**config.mk**
```make
export PLATFORM = ihp-sg13g2
export DESIGN_NAME = dm_port_arbiter
export DESIGN_NICKNAME = d
export VERILOG_FILES = /design/src/rtl/dm_arb_pkg.sv /design/src/rtl/dm_lane_fmt.sv /design/src/rtl/dm_port_arbiter.sv
export SDC_FILE = /design/constraint.sdc
export NUM_CORES = 1
export LEC_CHECK = 0
export ABC_CLOCK_PERIOD_IN_PS = 1260
export BUFFER_PORTS_ARGS = -buffer_cell sg13g2_buf_4
export CORE_ASPECT_RATIO = 2
export CORE_MARGIN = 22
export CORE_UTILIZATION = 40
export CTS_BUF_LIST = sg13g2_buf_2
export DETAILED_ROUTE_END_ITERATION = 8
export MAX_ROUTING_LAYER = Metal4
export PLACE_DENSITY = 0.66
export SLEW_MARGIN = 0
export SYNTH_ARGS = -nofsm -noshare
export SYNTH_HDL_FRONTEND = slang
export SYNTH_SLANG_ARGS = --single-unit
```
**constraint.sdc**
```tcl
create_clock -name clk -period 1.26 [get_ports clk]
set_input_delay 0.126 -clock clk [delete_from_list [all_inputs] [get_ports clk]]
set_output_delay 0.126 -clock clk [all_outputs]
set_load 0.005 [all_outputs]
```
**src/rtl/dm_arb_pkg.sv**
```systemverilog
// dm_arb_pkg
// Shared definitions for the data-memory port arbiter: access length
// encodings and the sequencer state encoding.
package dm_arb_pkg;

    localparam logic [1:0] LEN_BYTE = 2'b00;
    localparam logic [1:0] LEN_HALF = 2'b01;
    localparam logic [1:0] LEN_RSVD = 2'b10;
    localparam logic [1:0] LEN_WORD = 2'b11;

    typedef enum logic [1:0] {
        S_IDLE  = 2'd0,
        S_READ  = 2'd1,
        S_WAIT  = 2'd2,
        S_WRITE = 2'd3
    } arb_state_t;

endpackage

```
**src/rtl/dm_lane_fmt.sv**
```systemverilog
// dm_lane_fmt
// Combinational lane handling for one latched access (little-endian lanes).
//   i_addr_lo  : byte offset of the access within the word
//   i_len      : access length (byte / half / word; reserved treated as word)
//   i_sign     : sign-extend a sub-word load
//   i_wdata    : right-aligned store data
//   i_mem_dout : word read from memory
//   o_merged   : i_mem_dout with the store lanes replaced by i_wdata
//   o_load     : extracted and extended load result
// Misaligned low bits are ignored here: a half uses only i_addr_lo[1], a word
// ignores i_addr_lo entirely.
module dm_lane_fmt
    import dm_arb_pkg::*;
(
    input  logic [1:0]  i_addr_lo,
    input  logic [1:0]  i_len,
    input  logic        i_sign,
    input  logic [31:0] i_wdata,
    input  logic [31:0] i_mem_dout,
    output logic [31:0] o_merged,
    output logic [31:0] o_load
);

    logic [7:0]  w_byte;
    logic [15:0] w_half;

    assign w_byte = i_mem_dout[{i_addr_lo, 3'b000} +: 8];
    assign w_half = i_addr_lo[1] ? i_mem_dout[31:16] : i_mem_dout[15:0];

    always_comb begin
        o_load   = i_mem_dout;
        o_merged = i_wdata;
        case (i_len)
            LEN_BYTE: begin
                o_load   = {{24{i_sign & w_byte[7]}}, w_byte};
                o_merged = i_mem_dout;
                o_merged[{i_addr_lo, 3'b000} +: 8] = i_wdata[7:0];
            end
            LEN_HALF: begin
                o_load   = {{16{i_sign & w_half[15]}}, w_half};
                o_merged = i_mem_dout;
                if (i_addr_lo[1]) o_merged[31:16] = i_wdata[15:0];
                else              o_merged[15:0]  = i_wdata[15:0];
            end
            default: begin
                o_load   = i_mem_dout;
                o_merged = i_wdata;
            end
        endcase
    end

endmodule

```
**src/rtl/dm_port_arbiter.sv**
```systemverilog
// dm_port_arbiter
// Two-port round-robin arbiter and access sequencer for a single-ported,
// synchronous-read data memory. Sub-word stores are read-modify-write,
// sub-word loads are lane-extracted and extended.
//   clk, reset            : clock, synchronous active-high reset
//   req/we/addr/wdata/len/sign 0,1 : requester inputs
//   gnt0/gnt1             : combinational accept
//   done0/done1, err      : registered completion pulse and its error flag
//   rdata                 : registered load result
//   mem_addr/mem_we/mem_din/mem_dout : memory interface
// Optional feature macro: DM_ARB_ALIGN_CHECK_EN (misaligned / reserved-length
// accesses complete with err=1 and never touch memory).
//
// state   | meaning
// --------+-----------------------------------------------------------
// S_IDLE  | arbitrate, latch the winning request
// S_READ  | memory address presented, read in flight
// S_WAIT  | read data valid: finish load, build RMW word, or report err
// S_WRITE | memory write issued, done pulses next cycle
module dm_port_arbiter
    import dm_arb_pkg::*;
#(
    parameter int ADDR_W = 14
) (
    input  logic              clk,
    input  logic              reset,
    input  logic              req0,
    input  logic              we0,
    input  logic [31:0]       addr0,
    input  logic [31:0]       wdata0,
    input  logic [1:0]        len0,
    input  logic              sign0,
    input  logic              req1,
    input  logic              we1,
    input  logic [31:0]       addr1,
    input  logic [31:0]       wdata1,
    input  logic [1:0]        len1,
    input  logic              sign1,
    output logic              gnt0,
    output logic              gnt1,
    output logic              done0,
    output logic              done1,
    output logic [31:0]       rdata,
    output logic              err,
    output logic [ADDR_W-1:0] mem_addr,
    output logic              mem_we,
    output logic [31:0]       mem_din,
    input  logic [31:0]       mem_dout
);

    arb_state_t        r_state;
    logic              r_ptr;
    logic              r_port;
    logic              r_we;
    logic [1:0]        r_addr_lo;
    logic [1:0]        r_len;
    logic              r_sign;
    logic [31:0]       r_wdata;
    logic              r_fault;
    logic [ADDR_W-1:0] r_mem_addr;
    logic              r_mem_we;
    logic [31:0]       r_wbuf;
    logic [31:0]       r_rdata;
    logic              r_done0;
    logic              r_done1;
    logic              r_err;

    logic              w_any;
    logic              w_sel;
    logic              w_idle;
    logic              w_we;
    logic [31:0]       w_addr;
    logic [31:0]       w_wdata;
    logic [1:0]        w_len;
    logic              w_sign;
    logic              w_misalign;
    logic              w_word_st;
    logic [31:0]       w_merged;
    logic [31:0]       w_load;
    logic              w_unused_addr;

    // Both requesting: the port not granted last wins. Otherwise the lone
    // requester wins regardless of the pointer.
    assign w_any  = req0 | req1;
    assign w_sel  = (req0 & req1) ? ~r_ptr : req1;
    assign w_idle = (r_state == S_IDLE) & ~reset;

    assign gnt0 = w_idle & w_any & ~w_sel;
    assign gnt1 = w_idle & w_any &  w_sel;

    assign w_we    = w_sel ? we1    : we0;
    assign w_addr  = w_sel ? addr1  : addr0;
    assign w_wdata = w_sel ? wdata1 : wdata0;
    assign w_len   = w_sel ? len1   : len0;
    assign w_sign  = w_sel ? sign1  : sign0;

    assign w_unused_addr = ^w_addr[31:ADDR_W];

`ifdef DM_ARB_ALIGN_CHECK_EN
    assign w_misalign = ((w_len == LEN_HALF) & w_addr[0])
                      | ((w_len == LEN_WORD) & (w_addr[1:0] != 2'b00))
                      |  (w_len == LEN_RSVD);
`else
    assign w_misalign = 1'b0;
`endif

    // Full-word stores (reserved length counts as word when unchecked) skip
    // the read and go straight to WRITE.
    assign w_word_st = w_we & ~w_misalign &
                       ((w_len == LEN_WORD) | (w_len == LEN_RSVD));

    dm_lane_fmt u_lane_fmt (
        .i_addr_lo  (r_addr_lo),
        .i_len      (r_len),
        .i_sign     (r_sign),
        .i_wdata    (r_wdata),
        .i_mem_dout (mem_dout),
        .o_merged   (w_merged),
        .o_load     (w_load)
    );

    always_ff @(posedge clk) begin
        if (reset) begin
            r_state    <= S_IDLE;
            r_ptr      <= 1'b1;
            r_port     <= 1'b0;
            r_we       <= 1'b0;
            r_addr_lo  <= 2'b00;
            r_len      <= LEN_BYTE;
            r_sign     <= 1'b0;
            r_wdata    <= 32'h0;
            r_fault    <= 1'b0;
            r_mem_addr <= '0;
            r_mem_we   <= 1'b0;
            r_wbuf     <= 32'h0;
            r_rdata    <= 32'h0;
            r_done0    <= 1'b0;
            r_done1    <= 1'b0;
            r_err      <= 1'b0;
        end else begin
            r_done0  <= 1'b0;
            r_done1  <= 1'b0;
            r_err    <= 1'b0;
            r_mem_we <= 1'b0;
            r_wbuf   <= 32'h0;
            case (r_state)
                S_IDLE: begin
                    if (w_any) begin
                        r_ptr      <= w_sel;
                        r_port     <= w_sel;
                        r_we       <= w_we;
                        r_addr_lo  <= w_addr[1:0];
                        r_len      <= w_len;
                        r_sign     <= w_sign;
                        r_wdata    <= w_wdata;
                        r_fault    <= w_misalign;
                        r_mem_addr <= {w_addr[ADDR_W-1:2], 2'b00};
                        if (w_misalign) begin
                            r_state <= S_WAIT;
                        end else if (w_word_st) begin
                            // r_wbuf doubles as the registered mem_din
                            r_mem_we <= 1'b1;
                            r_wbuf   <= w_wdata;
                            r_state  <= S_WRITE;
                        end else begin
                            r_state <= S_READ;
                        end
                    end
                end
                S_READ: r_state <= S_WAIT;
                S_WAIT: begin
                    if (r_fault) begin
                        r_done0 <= ~r_port;
                        r_done1 <=  r_port;
                        r_err   <= 1'b1;
                        r_rdata <= 32'h0;
                        r_state <= S_IDLE;
                    end else if (!r_we) begin
                        r_done0 <= ~r_port;
                        r_done1 <=  r_port;
                        r_rdata <= w_load;
                        r_state <= S_IDLE;
                    end else begin
                        r_mem_we <= 1'b1;
                        r_wbuf   <= w_merged;
                        r_state  <= S_WRITE;
                    end
                end
                S_WRITE: begin
                    r_done0 <= ~r_port;
                    r_done1 <=  r_port;
                    r_state <= S_IDLE;
                end
                default: r_state <= S_IDLE;
            endcase
        end
    end

    assign done0    = r_done0;
    assign done1    = r_done1;
    assign err      = r_err;
    assign rdata    = r_rdata;
    assign mem_addr = r_mem_addr;
    assign mem_we   = r_mem_we;
    assign mem_din  = r_wbuf;

endmodule

```
# After elaboration in Yosys (flattened, before gate mapping)
# Cells that the tools add are included.
[totals]
ramBits = 0
output_inout_bits = 84
reg_bits = 121
mem_count = 0
inputBits = 172
romBits = 0
latchBits = 0
wordCells = 73
[op_classes]
order_cmp = 0
add_sub_neg = 1
bitwise_logic = 15
n_shift = 3
reduce_logical = 4
n_mul = 0
muxes = 29
n_div = 0
eq_ne = 7
[ops]
columns = ["op", "count"]
rows = [
  ["$pmux W32 S2", 3],
  ["$mux W32", 5],
  ["$mux W16", 3],
  ["$bwmux W32", 1],
  ["$shift A8 B7 Y32 const A", 1],
  ["$shiftx A32 B6 Y8", 1],
  ["$shiftx A8 B7 Y32", 1],
  ["$mux W14", 1],
  ["$and A1 B1 Y1", 8],
  ["$eq A2 B2 Y1 const B", 4],
  ["$mux W1", 8],
  ["$mux W2", 4],
  ["$pmux W2 S4", 1],
  ["$neg A5 Y7", 1],
  ["$pmux W1 S2", 3],
  ["$not A1 Y1", 5],
  ["$eq A2 B1 Y1 const B", 2],
  ["$logic_not A2 Y1", 2],
  ["$reduce_and A2 Y1", 2],
  ["$ne A2 B2 Y1 const B", 1],
  ["$or A1 B1 Y1", 2],
]

# Depth between registers and ports, before layout
# Gate-level depths: netlist of run 1.
[logic_depth]
ltp_word = 9
mapped_depth = 8
ltp_nobuf = 5

# Modules after synthesis
# From an unflattened synthesis of run 1, not the netlist that was laid out.
[unflattened]
hier_cells = 837
hier_area_um2 = 12668.9
[by_module_without_submodules]
columns = ["module", "cells_per_inst", "area_per_inst_um2", "instances", "seq_area_each_um2"]
rows = [
  ["dm_port_arbiter", 616, 10384.2, 1, 5927.6],
  ["dm_lane_fmt", 221, 2284.7, 1, 0.0],
]

# Least setup slack after synthesis of run 1
# Ideal clock, no wire load.
[synth_timing]
path_kind = "flip-flop to flip-flop"
startpoint = "reg r_len[0]"
endpoint = "reg r_wbuf[19] (netlist: mem_din[19])"
stages_incl_launch_ff = 9
setup_ns = 0.122
synth_period_minus_slack_ns = 1.020
t_arrival_ns = 0.897
required_ns = 1.138
path_slack_ns = 0.240
n_path_buf = 3
cell_sequence = "dfrbpq_1 buf_2 nand2b_1 buf_2 nand2_1 buf_4 mux2_1 nor2_1 o21ai_1"
[synth_between]
elab_chain_cells = 4
word_cells_on_any_way = 5
classes_between = "eq/ne: 1; mux: 3; reduce/logical: 1"
[synth_lines]
columns = ["item", "line_no", "text"]
rows = [
  ["from (decl)", "dm_port_arbiter.sv:56", "logic [1:0] r_len;"],
  ["from (signal assigned)", "dm_port_arbiter.sv:153", "r_len <= w_len;"],
  ["$eq A2 B1 Y1 or $logic_not A2 Y1 (tied branches)", "dm_lane_fmt.sv:33", "case (i_len)"],
  ["$pmux W32 S2 (*)", "dm_lane_fmt.sv:33", ""],
  ["$mux W32 (*)", "dm_port_arbiter.sv:178", "end else if (!r_we) begin"],
  ["$pmux W32 S2 (*)", "dm_port_arbiter.sv:146", "case (r_state)"],
  ["to (signal assigned)", "dm_port_arbiter.sv:163", "r_wbuf <= w_wdata;"],
  ["to (signal assigned)", "dm_port_arbiter.sv:185", "r_wbuf <= w_merged;"],
  ["to (decl)", "dm_port_arbiter.sv:62", "logic [31:0] r_wbuf;"],
]
# Mark *: on every way between the ends. The rest lies on a longest branch, timed or not.
# A chain may end at the register's enable or synchronous reset.

# Worst setup path in the final report of run 1
[layout_timing]
startpoint = "reg r_state[1]"
endpoint = "out gnt1"
[layout_between]
elab_chain_cells = 4
[layout_lines]
columns = ["item", "line_no", "text"]
rows = [
  ["from (decl)", "dm_port_arbiter.sv:51", "arb_state_t r_state;"],
  ["from (signal assigned)", "dm_port_arbiter.sv:124", "r_state <= S_IDLE;"],
  ["from (signal assigned)", "dm_port_arbiter.sv:159", "r_state <= S_WAIT;"],
  ["from (signal assigned)", "dm_port_arbiter.sv:164", "r_state <= S_WRITE;"],
  ["$logic_not A2 Y1", "dm_port_arbiter.sv:86", "assign w_idle = (r_state == S_IDLE) & ~reset;"],
  ["$and A1 B1 Y1", "dm_port_arbiter.sv:86", ""],
  ["$and A1 B1 Y1 (2 in series)", "dm_port_arbiter.sv:89", "assign gnt1 = w_idle & w_any & w_sel;"],
  ["to (decl)", "dm_port_arbiter.sv:40", "output logic gnt1,"],
]
# Every way passes these cells.

==> load_flow_metrics.sql, run 1 <==
INSERT INTO impl_metrics (metric_group, metric, value, unit) VALUES
('run_status', 'status', 'finished with violations', ''),
('run_status', 'violations_in_the_final_reports', 'fanout limit', ''),
('placement', 'dp_hpwl', '27950', 'µm'),
('synth', 'synth_compound_gate_area_share', '18.59', '%'),
('finish', 'antennaDiodeCount', '0', ''),
('sta', 'fin_ws', '30.11', 'ps'),
('finish', 'syn2layout_area_growth', '58.60', '%'),
('worst_setup_path', 'setup.worst_path.end', 'gnt1', ''),
('synth', 'post-synth-top-area-fraction', '48.59', '%'),
('worst_setup_path', 'critical-path-max-stage-delay', '200', 'ps'),
('sta', 'clock_skew', '16.95', 'ps'),
('synth', 'synth_xor_area_share', '0', '%'),
('worst_setup_path', 'worst-endpoint-required', '1130', 'ps'),
('pwr', 'p_leak', '845.8', 'nW'),
('grt', 'grt_antenna_before_repair', '0', ''),
('synth', 'synthesis.area', '12200', 'µm²'),
('worst_setup_path', 'worst-r2r-cell-count', '8', ''),
('synth', 'yosysWarnings', '1', ''),
('worst_setup_path', 'timing.critical_path.cells', 'buf_8 > nor4_2 > and2_2 > buf_8', ''),
('floorplanning', 'die_width', '167.5', 'µm'),
('pwr', 'power', '10.37', 'mW'),
('synth', 'synth_simple_gate_area_share', '18.44', '%'),
('clock_tree', 'clock_sink_count', '121', ''),
('finish', 'area_occupied_by_multi_input_gates', '5576', 'µm²'),
('sta', 'hold_violations', '0', ''),
('synth', 'synth_comb_area_leader', 'compound AO/OA/AOI/OAI gates', ''),
('grt', 'grt_pass1_vias', '7680', ''),
('floorplanning', 'initial_core_util', '40.26', '%'),
('floorplanning', 'n_tap_cell', '0', ''),
('synth', 'netlist.top_cell.by_area', 'sg13g2_dfrbpq_1', ''),
('finish', 'final_cell_count_no_fill', '1337', ''),
('synth', 'yosys_cell_types', '31', ''),
('sta', 'tightest_slew', '274.2', 'ps'),
('clock_tree', 'cts_tree', 'done', ''),
('sta', 'timing.final.crit_share', '97.61', '%'),
('floorplanning', 'coreArea', '30310', 'µm²'),
('floorplanning', 'die_area', '48740', 'µm²'),
('worst_setup_path', 'timing.critical_path.from_type', 'flip-flop', ''),
('sta', 'setup_viol', '0', ''),
('synth', 'synth_area_per_cell', '16.12', 'µm²'),
('finish', 'final_util', '63.85', '%'),
('worst_setup_path', 'crit_top_cell', 'sg13g2_buf_8', ''),
('synth', 'synth_seq_cells', '121', ''),
('route', 'drc', '0', ''),
('pwr', 'vdd_drop_max', '0.01011', 'V'),
('route', 'wirelength', '37580', 'µm'),
('worst_setup_path', 'reg2reg_to', 'mem_din[18]$_SDFF_PP0_', ''),
('floorplanning', 'core.rowCount', '65', ''),
('synth', 'synthCells', '757', ''),
('grt', 'grt_start_max_net_pins', '17', ''),
('sta', 'setup_repair_after_global_routing_missed_its_margin', 'yes', ''),
('sta', 'slew_headroom', '89.06', '%'),
('synth', 'synth-main-ff-cell', 'sg13g2_dfrbpq_1', ''),
('flow_run', 'maxCapViolCount', '0', ''),
('route', 'first_pass_iters', '4', ''),
('synth', 'yosys-mux-area-fraction', '8.328', '%'),
('min_path', 'min-delay-start', 'wdata1[8]', ''),
('worst_setup_path', 'path_class', 'reg -> out', ''),
('worst_setup_path', 'number_of_buffer_and_inverter_stages_on_the_critical_path', '2', ''),
('route', 'total_via_count_in_the_routed_design', '7401', ''),
('synth', 'synth_sequential_area_ratio', '48.59', '%'),
('finish', 'share_of_post_route_cells_with_drive_strength_above_1', '24.46', '%'),
('worst_setup_path', 'critical-path-slowest-cell', 'sg13g2_dfrbpq_2', ''),
('placement', 'gp_routability_congestion', '0.7331', ''),
('synth', 'synth.area.top_cells', 'sg13g2_dfrbpq_1, sg13g2_mux2_1, sg13g2_o21ai_1', ''),
('synth', 'synth_common_cells', 'sg13g2_dfrbpq_1, sg13g2_nor2_1, sg13g2_o21ai_1', ''),
('worst_setup_path', 'worstSetupPathDepth', '4', ''),
('route', 'wl_per_cell', '28.11', 'µm'),
('worst_setup_path', 'timing.critical_path.fanout_max', '5', ''),
('worst_setup_path', 'critical-path-top-delay-family', 'simple AND/OR/NAND/NOR gates', ''),
('sta', 'fanout_violations', '1', '');
## logic make-up after synthesis
family	count (synthesis)
compound gates	226
buf+inv	77
flops	121
mux	56
other cells	2
simple gates	275
## tightest hold or removal path, delay by kind of cell
family	cells	cell delay, ps
buffers and inverters	1	60
multiplexers	1	140
AND/OR/NAND/NOR	2	100
## worst min path at each step
stage,endpoint,cells past startpoint
finish,r_wdata[8]$_SDFFE_PP0P_,4
global placement,done0$_SDFF_PP0_,1
global route,r_wdata[14]$_SDFFE_PP0P_,4
CTS,r_wdata[13]$_SDFFE_PP0P_,4
detailed placement,done0$_SDFF_PP0_,1
floorplan,mem_addr[3]$_SDFFE_PP0P_,2
## per-layer routing
| layer | global-route usage (%) | vias up | wire length (µm) |
|---|---|---|---|
| Metal4 | 0.6856 | 0 | 1739 |
| Metal3 | 15.01 | 229 | 15330 |
| Metal1 | - | 3763 | - |
| Metal5 | - | - | 0 |
| Metal2 | 26.96 | 3409 | 20510 |
## repair_timing
item | in CTS | in global routing
pin swaps | 5 | 7
endpoints found under the hold margin | 92 | 16
endpoints found under the setup margin | 2 | 78
hold buffers | 109 | 20
gates resized for setup | 8 | 23
gates cloned | 0 | 0
setup buffers | 9 | 6
## layout by cell type, fill, tap and decap left out, drive strengths merged
cell type | Yosys | layout
or3 | 5 | 5
a221oi | 8 | 8
nor2 | 94 | 94
nand2 | 68 | 68
buf | 68 | 390
nand2b | 19 | 19
a22oi | 39 | 39
nor4 | 3 | 3
tiehi | 1 | 121
a21oi | 71 | 71
dlygate4sd3 | 0 | 128
and2 | 9 | 9
mux2 | 56 | 56
and4 | 1 | 1
nand3 | 14 | 14
tielo | 1 | 3
inv | 9 | 16
a21o | 26 | 26
dlygate4sd2 | 0 | 1
or2 | 2 | 2
o21ai | 82 | 82
dfrbpq | 121 | 121
nor2b | 21 | 21
nand4 | 1 | 1
nor3 | 38 | 38
## cell type report
type | count | area share [%]
multi-input combinational | 557 | 28.81
clock inverter | 7 | 0.1969
clock buffer | 49 | 2.297
sequential | 121 | 30.66
tie | 124 | 4.650
inverter | 9 | 0.2625
timing repair buffer | 470 | 33.12
## power by group
group	switching (mW)	internal [mW]
combinational	1.21	1.36
clock	1.02	0.778
sequential	0.227	5.77
total	2.46	7.91
## flip-flops by register name (all words and copies together) (netlist names)
| name | cells |
|---|---|
| r_sign | 1 |
| done1 | 1 |
| r_we | 1 |
| mem_din | 32 |
| mem_addr | 12 |
| mem_we | 1 |
| r_addr_lo | 2 |
| done0 | 1 |
| r_port | 1 |
| r_ptr | 1 |
| r_len | 2 |
| r_state | 2 |
| r_wdata | 32 |
| rdata | 32 |
Note: power is estimated with default switching activity, not from simulation.
==> run 2, diff against run 1 <==
--- a/config.mk
+++ b/config.mk
@@ -8,7 +8,6 @@
 export ABC_CLOCK_PERIOD_IN_PS = 1260
 export BUFFER_PORTS_ARGS = -buffer_cell sg13g2_buf_4
 export CORE_ASPECT_RATIO = 2
-export CORE_MARGIN = 22
 export CORE_UTILIZATION = 40
 export CTS_BUF_LIST = sg13g2_buf_2
 export DETAILED_ROUTE_END_ITERATION = 8
==> run 2 against run 1 <==
- die area is 8.3% lower
- utilization increased by 0.54 points
- routed wire length is 3.8% lower
- count of clock-buffer cells in the layout is the same
- non-clock buffer count fell by 17
- the flow finishes with violations (fanout limit, setup timing)
- global-route usage is essentially flat
- final area down 1.1%
- sequential cell count did not move
- sequential power barely moved
- cell count shrank 1.3%
==> load_flow_metrics.sql, run 2 (synthesis results as in run 1) <==
INSERT INTO impl_metrics (metric_group, metric, value, unit) VALUES
('run_status', 'status', 'finished with violations', ''),
('run_status', 'violations_in_the_final_reports', 'fanout limit, setup timing', ''),
('placement', 'dpl_worst_slack', '29.59', 'ps'),
('min_path', 'min_delay_path_class', 'in -> reg', ''),
('floorplanning', 'coreArea', '29730', 'µm²'),
('worst_setup_path', 'timing.critical_path.to_type', 'flip-flop', ''),
('clock_tree', 'cts.path.max_buffers', '3', ''),
('clock_tree', 'clock_sink_count', '121', ''),
('route', 'wl_per_cell', '27.38', 'µm'),
('grt', 'grt_first_pass_wirelength', '52000', 'µm'),
('worst_setup_path', 'timing.critical_path.fanout_max', '3', ''),
('clock_tree', 'cts_buffers', '49', ''),
('worst_setup_path', 'reg2reg_to', 'r_state[1]$_SDFFE_PP0P_', ''),
('sta', 'hold_violations', '0', ''),
('route', 'total_via_count_in_the_routed_design', '7203', ''),
('pwr', 'power.density_cell_area', '538.5', 'nW/µm²'),
('floorplanning', 'fp.dieH', '282', 'µm'),
('worst_setup_path', 'worst-r2r-cell-count', '6', ''),
('sta', 'fmaxAchievable', '789.4', 'MHz'),
('floorplanning', 'n_tap_cell', '0', ''),
('grt', 'global_route.usage.total', '14.31', '%'),
('min_path', 'holdPathStages', '4', ''),
('sta', 'slew_headroom', '88.29', '%'),
('placement', 'post-place-cells', '1136', ''),
('grt', 'grt-ovfl-total', '0', ''),
('finish', 'final_util', '64.39', '%'),
('finish', 'antennaDiodeCount', '0', ''),
('finish', 'n_fill_cell', '1551', ''),
('finish', 'share_of_post_route_cells_with_drive_strength_above_1', '24.47', '%'),
('sta', 'timing.final.max_slew_violations', '0', ''),
('sta', 'timing.final.crit_share', '100.5', '%'),
('grt', 'grt_antenna_before_repair', '0', ''),
('sta', 'setup_repair_after_global_routing_missed_its_margin', 'yes', ''),
('route', 'final_antenna_net_count', '0', ''),
('clock_tree', 'cts_max_level', '5', ''),
('finish', 'syn2layout_area_growth', '56.86', '%'),
('floorplanning', 'die_area', '44700', 'µm²'),
('finish', 'layout.cells.most_common', 'sg13g2_buf_4', ''),
('sta', 'setup_viol', '1', ''),
('route', 'first_pass_iters', '4', ''),
('route', 'drt_iter0_drc', '398', ''),
('clock_tree', 'insertion_delay', '420', 'ps'),
('worst_setup_path', 'timing.reg2reg.setup_slack', '-7', 'ps'),
('min_path', 'hold_endpoint', 'r_sign$_SDFFE_PP0P_', ''),
('sta', 'clock_skew', '20.03', 'ps'),
('sta', 'fanout_violations', '1', ''),
('floorplanning', 'initial_core_util', '41.05', '%'),
('placement', 'dp_hpwl', '27150', 'µm'),
('pwr', 'power', '10.31', 'mW'),
('pwr', 'p_leak', '810.1', 'nW'),
('worst_setup_path', 'worst_ep_arrival_time', '1530', 'ps'),
('clock_tree', 'cts_root_buffer', 'sg13g2_buf_2', ''),
('route', 'wirelength', '36140', 'µm'),
('worst_setup_path', 'path_class', 'reg -> reg', ''),
('grt', 'grt_pass1_vias', '7241', ''),
('sta', 'setup_total_negative_slack', '-6.861', 'ps'),
('floorplanning', 'core.rowCount', '64', ''),
('flow_run', 'maxCapViolCount', '0', ''),
('placement', 'portBuffers', '216', ''),
('pwr', 'vdd_drop_max', '0.007879', 'V'),
('min_path', 'min-delay-start', 'sign1', ''),
('sta', 'fin_ws', '-6.861', 'ps'),
('finish', 'final_cell_count_no_fill', '1320', ''),
('placement', 'gp_routability_congestion', '0.7246', ''),
('floorplanning', 'design.portCount', '256', ''),
('floorplanning', 'die_width', '158.5', 'µm'),
('worst_setup_path', 'worst-endpoint-required', '1520', 'ps'),
('sta', 'post-route-min-period', '1267', 'ps'),
('finish', 'net_count_of_the_finished_layout', '1487', ''),
('finish', 'most-common-layout-cells', 'sg13g2_buf_4, sg13g2_tiehi, sg13g2_dfrbpq_1, sg13g2_dlygate4sd3_1, sg13g2_nor2_1', ''),
('route', 'drc', '0', ''),
('route', 'avgViaCountPerCell', '5.457', ''),
('clock_tree', 'cts_tree', 'done', ''),
('clock_tree', 'cts.reportedPaths.clkPinSlew', '50', 'ps'),
('sta', 'tightest_slew', '293.6', 'ps'),
('grt', 'grt_start_max_net_pins', '17', ''),
('worst_setup_path', 'timing.critical_path.from_type', 'flip-flop', ''),
('worst_setup_path', 'critical_path.reg2reg.startpoint', 'r_ptr$_SDFFE_PP1P_', '');
-- run 2: cell types whose count changed in the layout (fill, tap and decap cells not counted), moves of 2 or more --
cell,before,now
sg13g2_nor2_1,89,91
sg13g2_buf_2,75,73
sg13g2_nor2_2,5,3
sg13g2_buf_8,11,14
sg13g2_dlygate4sd3_1,128,117
sg13g2_buf_4,221,218
sg13g2_buf_1,83,80
-- run 2: metrics by stage --
step,hold WS [ps],cell area [µm²]
after global routing,3.653,19140
final,41.15,19140
after floorplan,219.5,13090
after detailed placement,280.9,16590
after global placement,274.2,16590
after CTS,0.06814,18180
-- run 2: where the power goes --
| part | total [mW] | internal (mW) | switching, mW |
|---|---|---|---|
| clock | 1.78 | 0.778 | 1.00 |
| sequential | 6.00 | 5.77 | 0.234 |
| combinational | 2.53 | 1.35 | 1.18 |
-- run 2: worst max-delay path by stage --
stage | cells past startpoint | endpoint | slack, ps | startpoint
3_5_place_dp | 7 | mem_din[1]$_SDFF_PP0_ | 30 | r_addr_lo[0]$_SDFFE_PP0P_
3_3_place_gp | 7 | mem_din[26]$_SDFF_PP0_ | 50 | r_ptr$_SDFFE_PP1P_
6_report | 6 | r_state[1]$_SDFFE_PP0P_ | -7 | r_ptr$_SDFFE_PP1P_
5_1_grt | 4 | gnt0 | -100 | r_state[0]$_SDFFE_PP0P_
2_1_floorplan | 8 | mem_din[19]$_SDFF_PP0_ | 240 | r_len[0]$_SDFFE_PP0P_
4_1_cts | 4 | gnt1 | -5 | r_ptr$_SDFFE_PP1P_
-- run 2: layer usage --
layer   routed length, µm  track usage, %  vias up  part of all wire [%]
Metal4               1357          0.3496        0                   3.8
Metal5                  0               -        -                     0
Metal2              20160           27.52     3284                    56
Metal3              14630           14.88      185                    40
Metal1                  -               -     3734                     -
-- run 2: critical path: stages (launching register included) --
cell and delay (ps):
sg13g2_dfrbpq_2 200, sg13g2_nand2_1 40, sg13g2_nand4_1 180, sg13g2_dlygate4sd3_1 450
sg13g2_nand2_1 40, sg13g2_nand2_1 70, sg13g2_a221oi_1 140
-- run 2: what timing repair did --
| item | CTS | global route |
|---|---|---|
| endpoints found under the setup margin | 2 | 33 |
| hold endpoints to repair | 59 | 43 |
| setup buffers | 5 | 6 |
| hold buffers | 64 | 53 |
| pin swaps | 3 | 4 |
| resized for setup | 3 | 14 |
-- run 2: layout make-up --
class                   count  area (µm²)  area share [%]
clock buffers              49       444.5           2.322
clock inverters             7       38.10          0.1991
inverters                   9       50.80          0.2654
multi-input cells         557        5568           29.09
flip-flops and latches    121        5935           31.01
tie cells                 124       899.9           4.702
repair buffers            453        6203           32.41
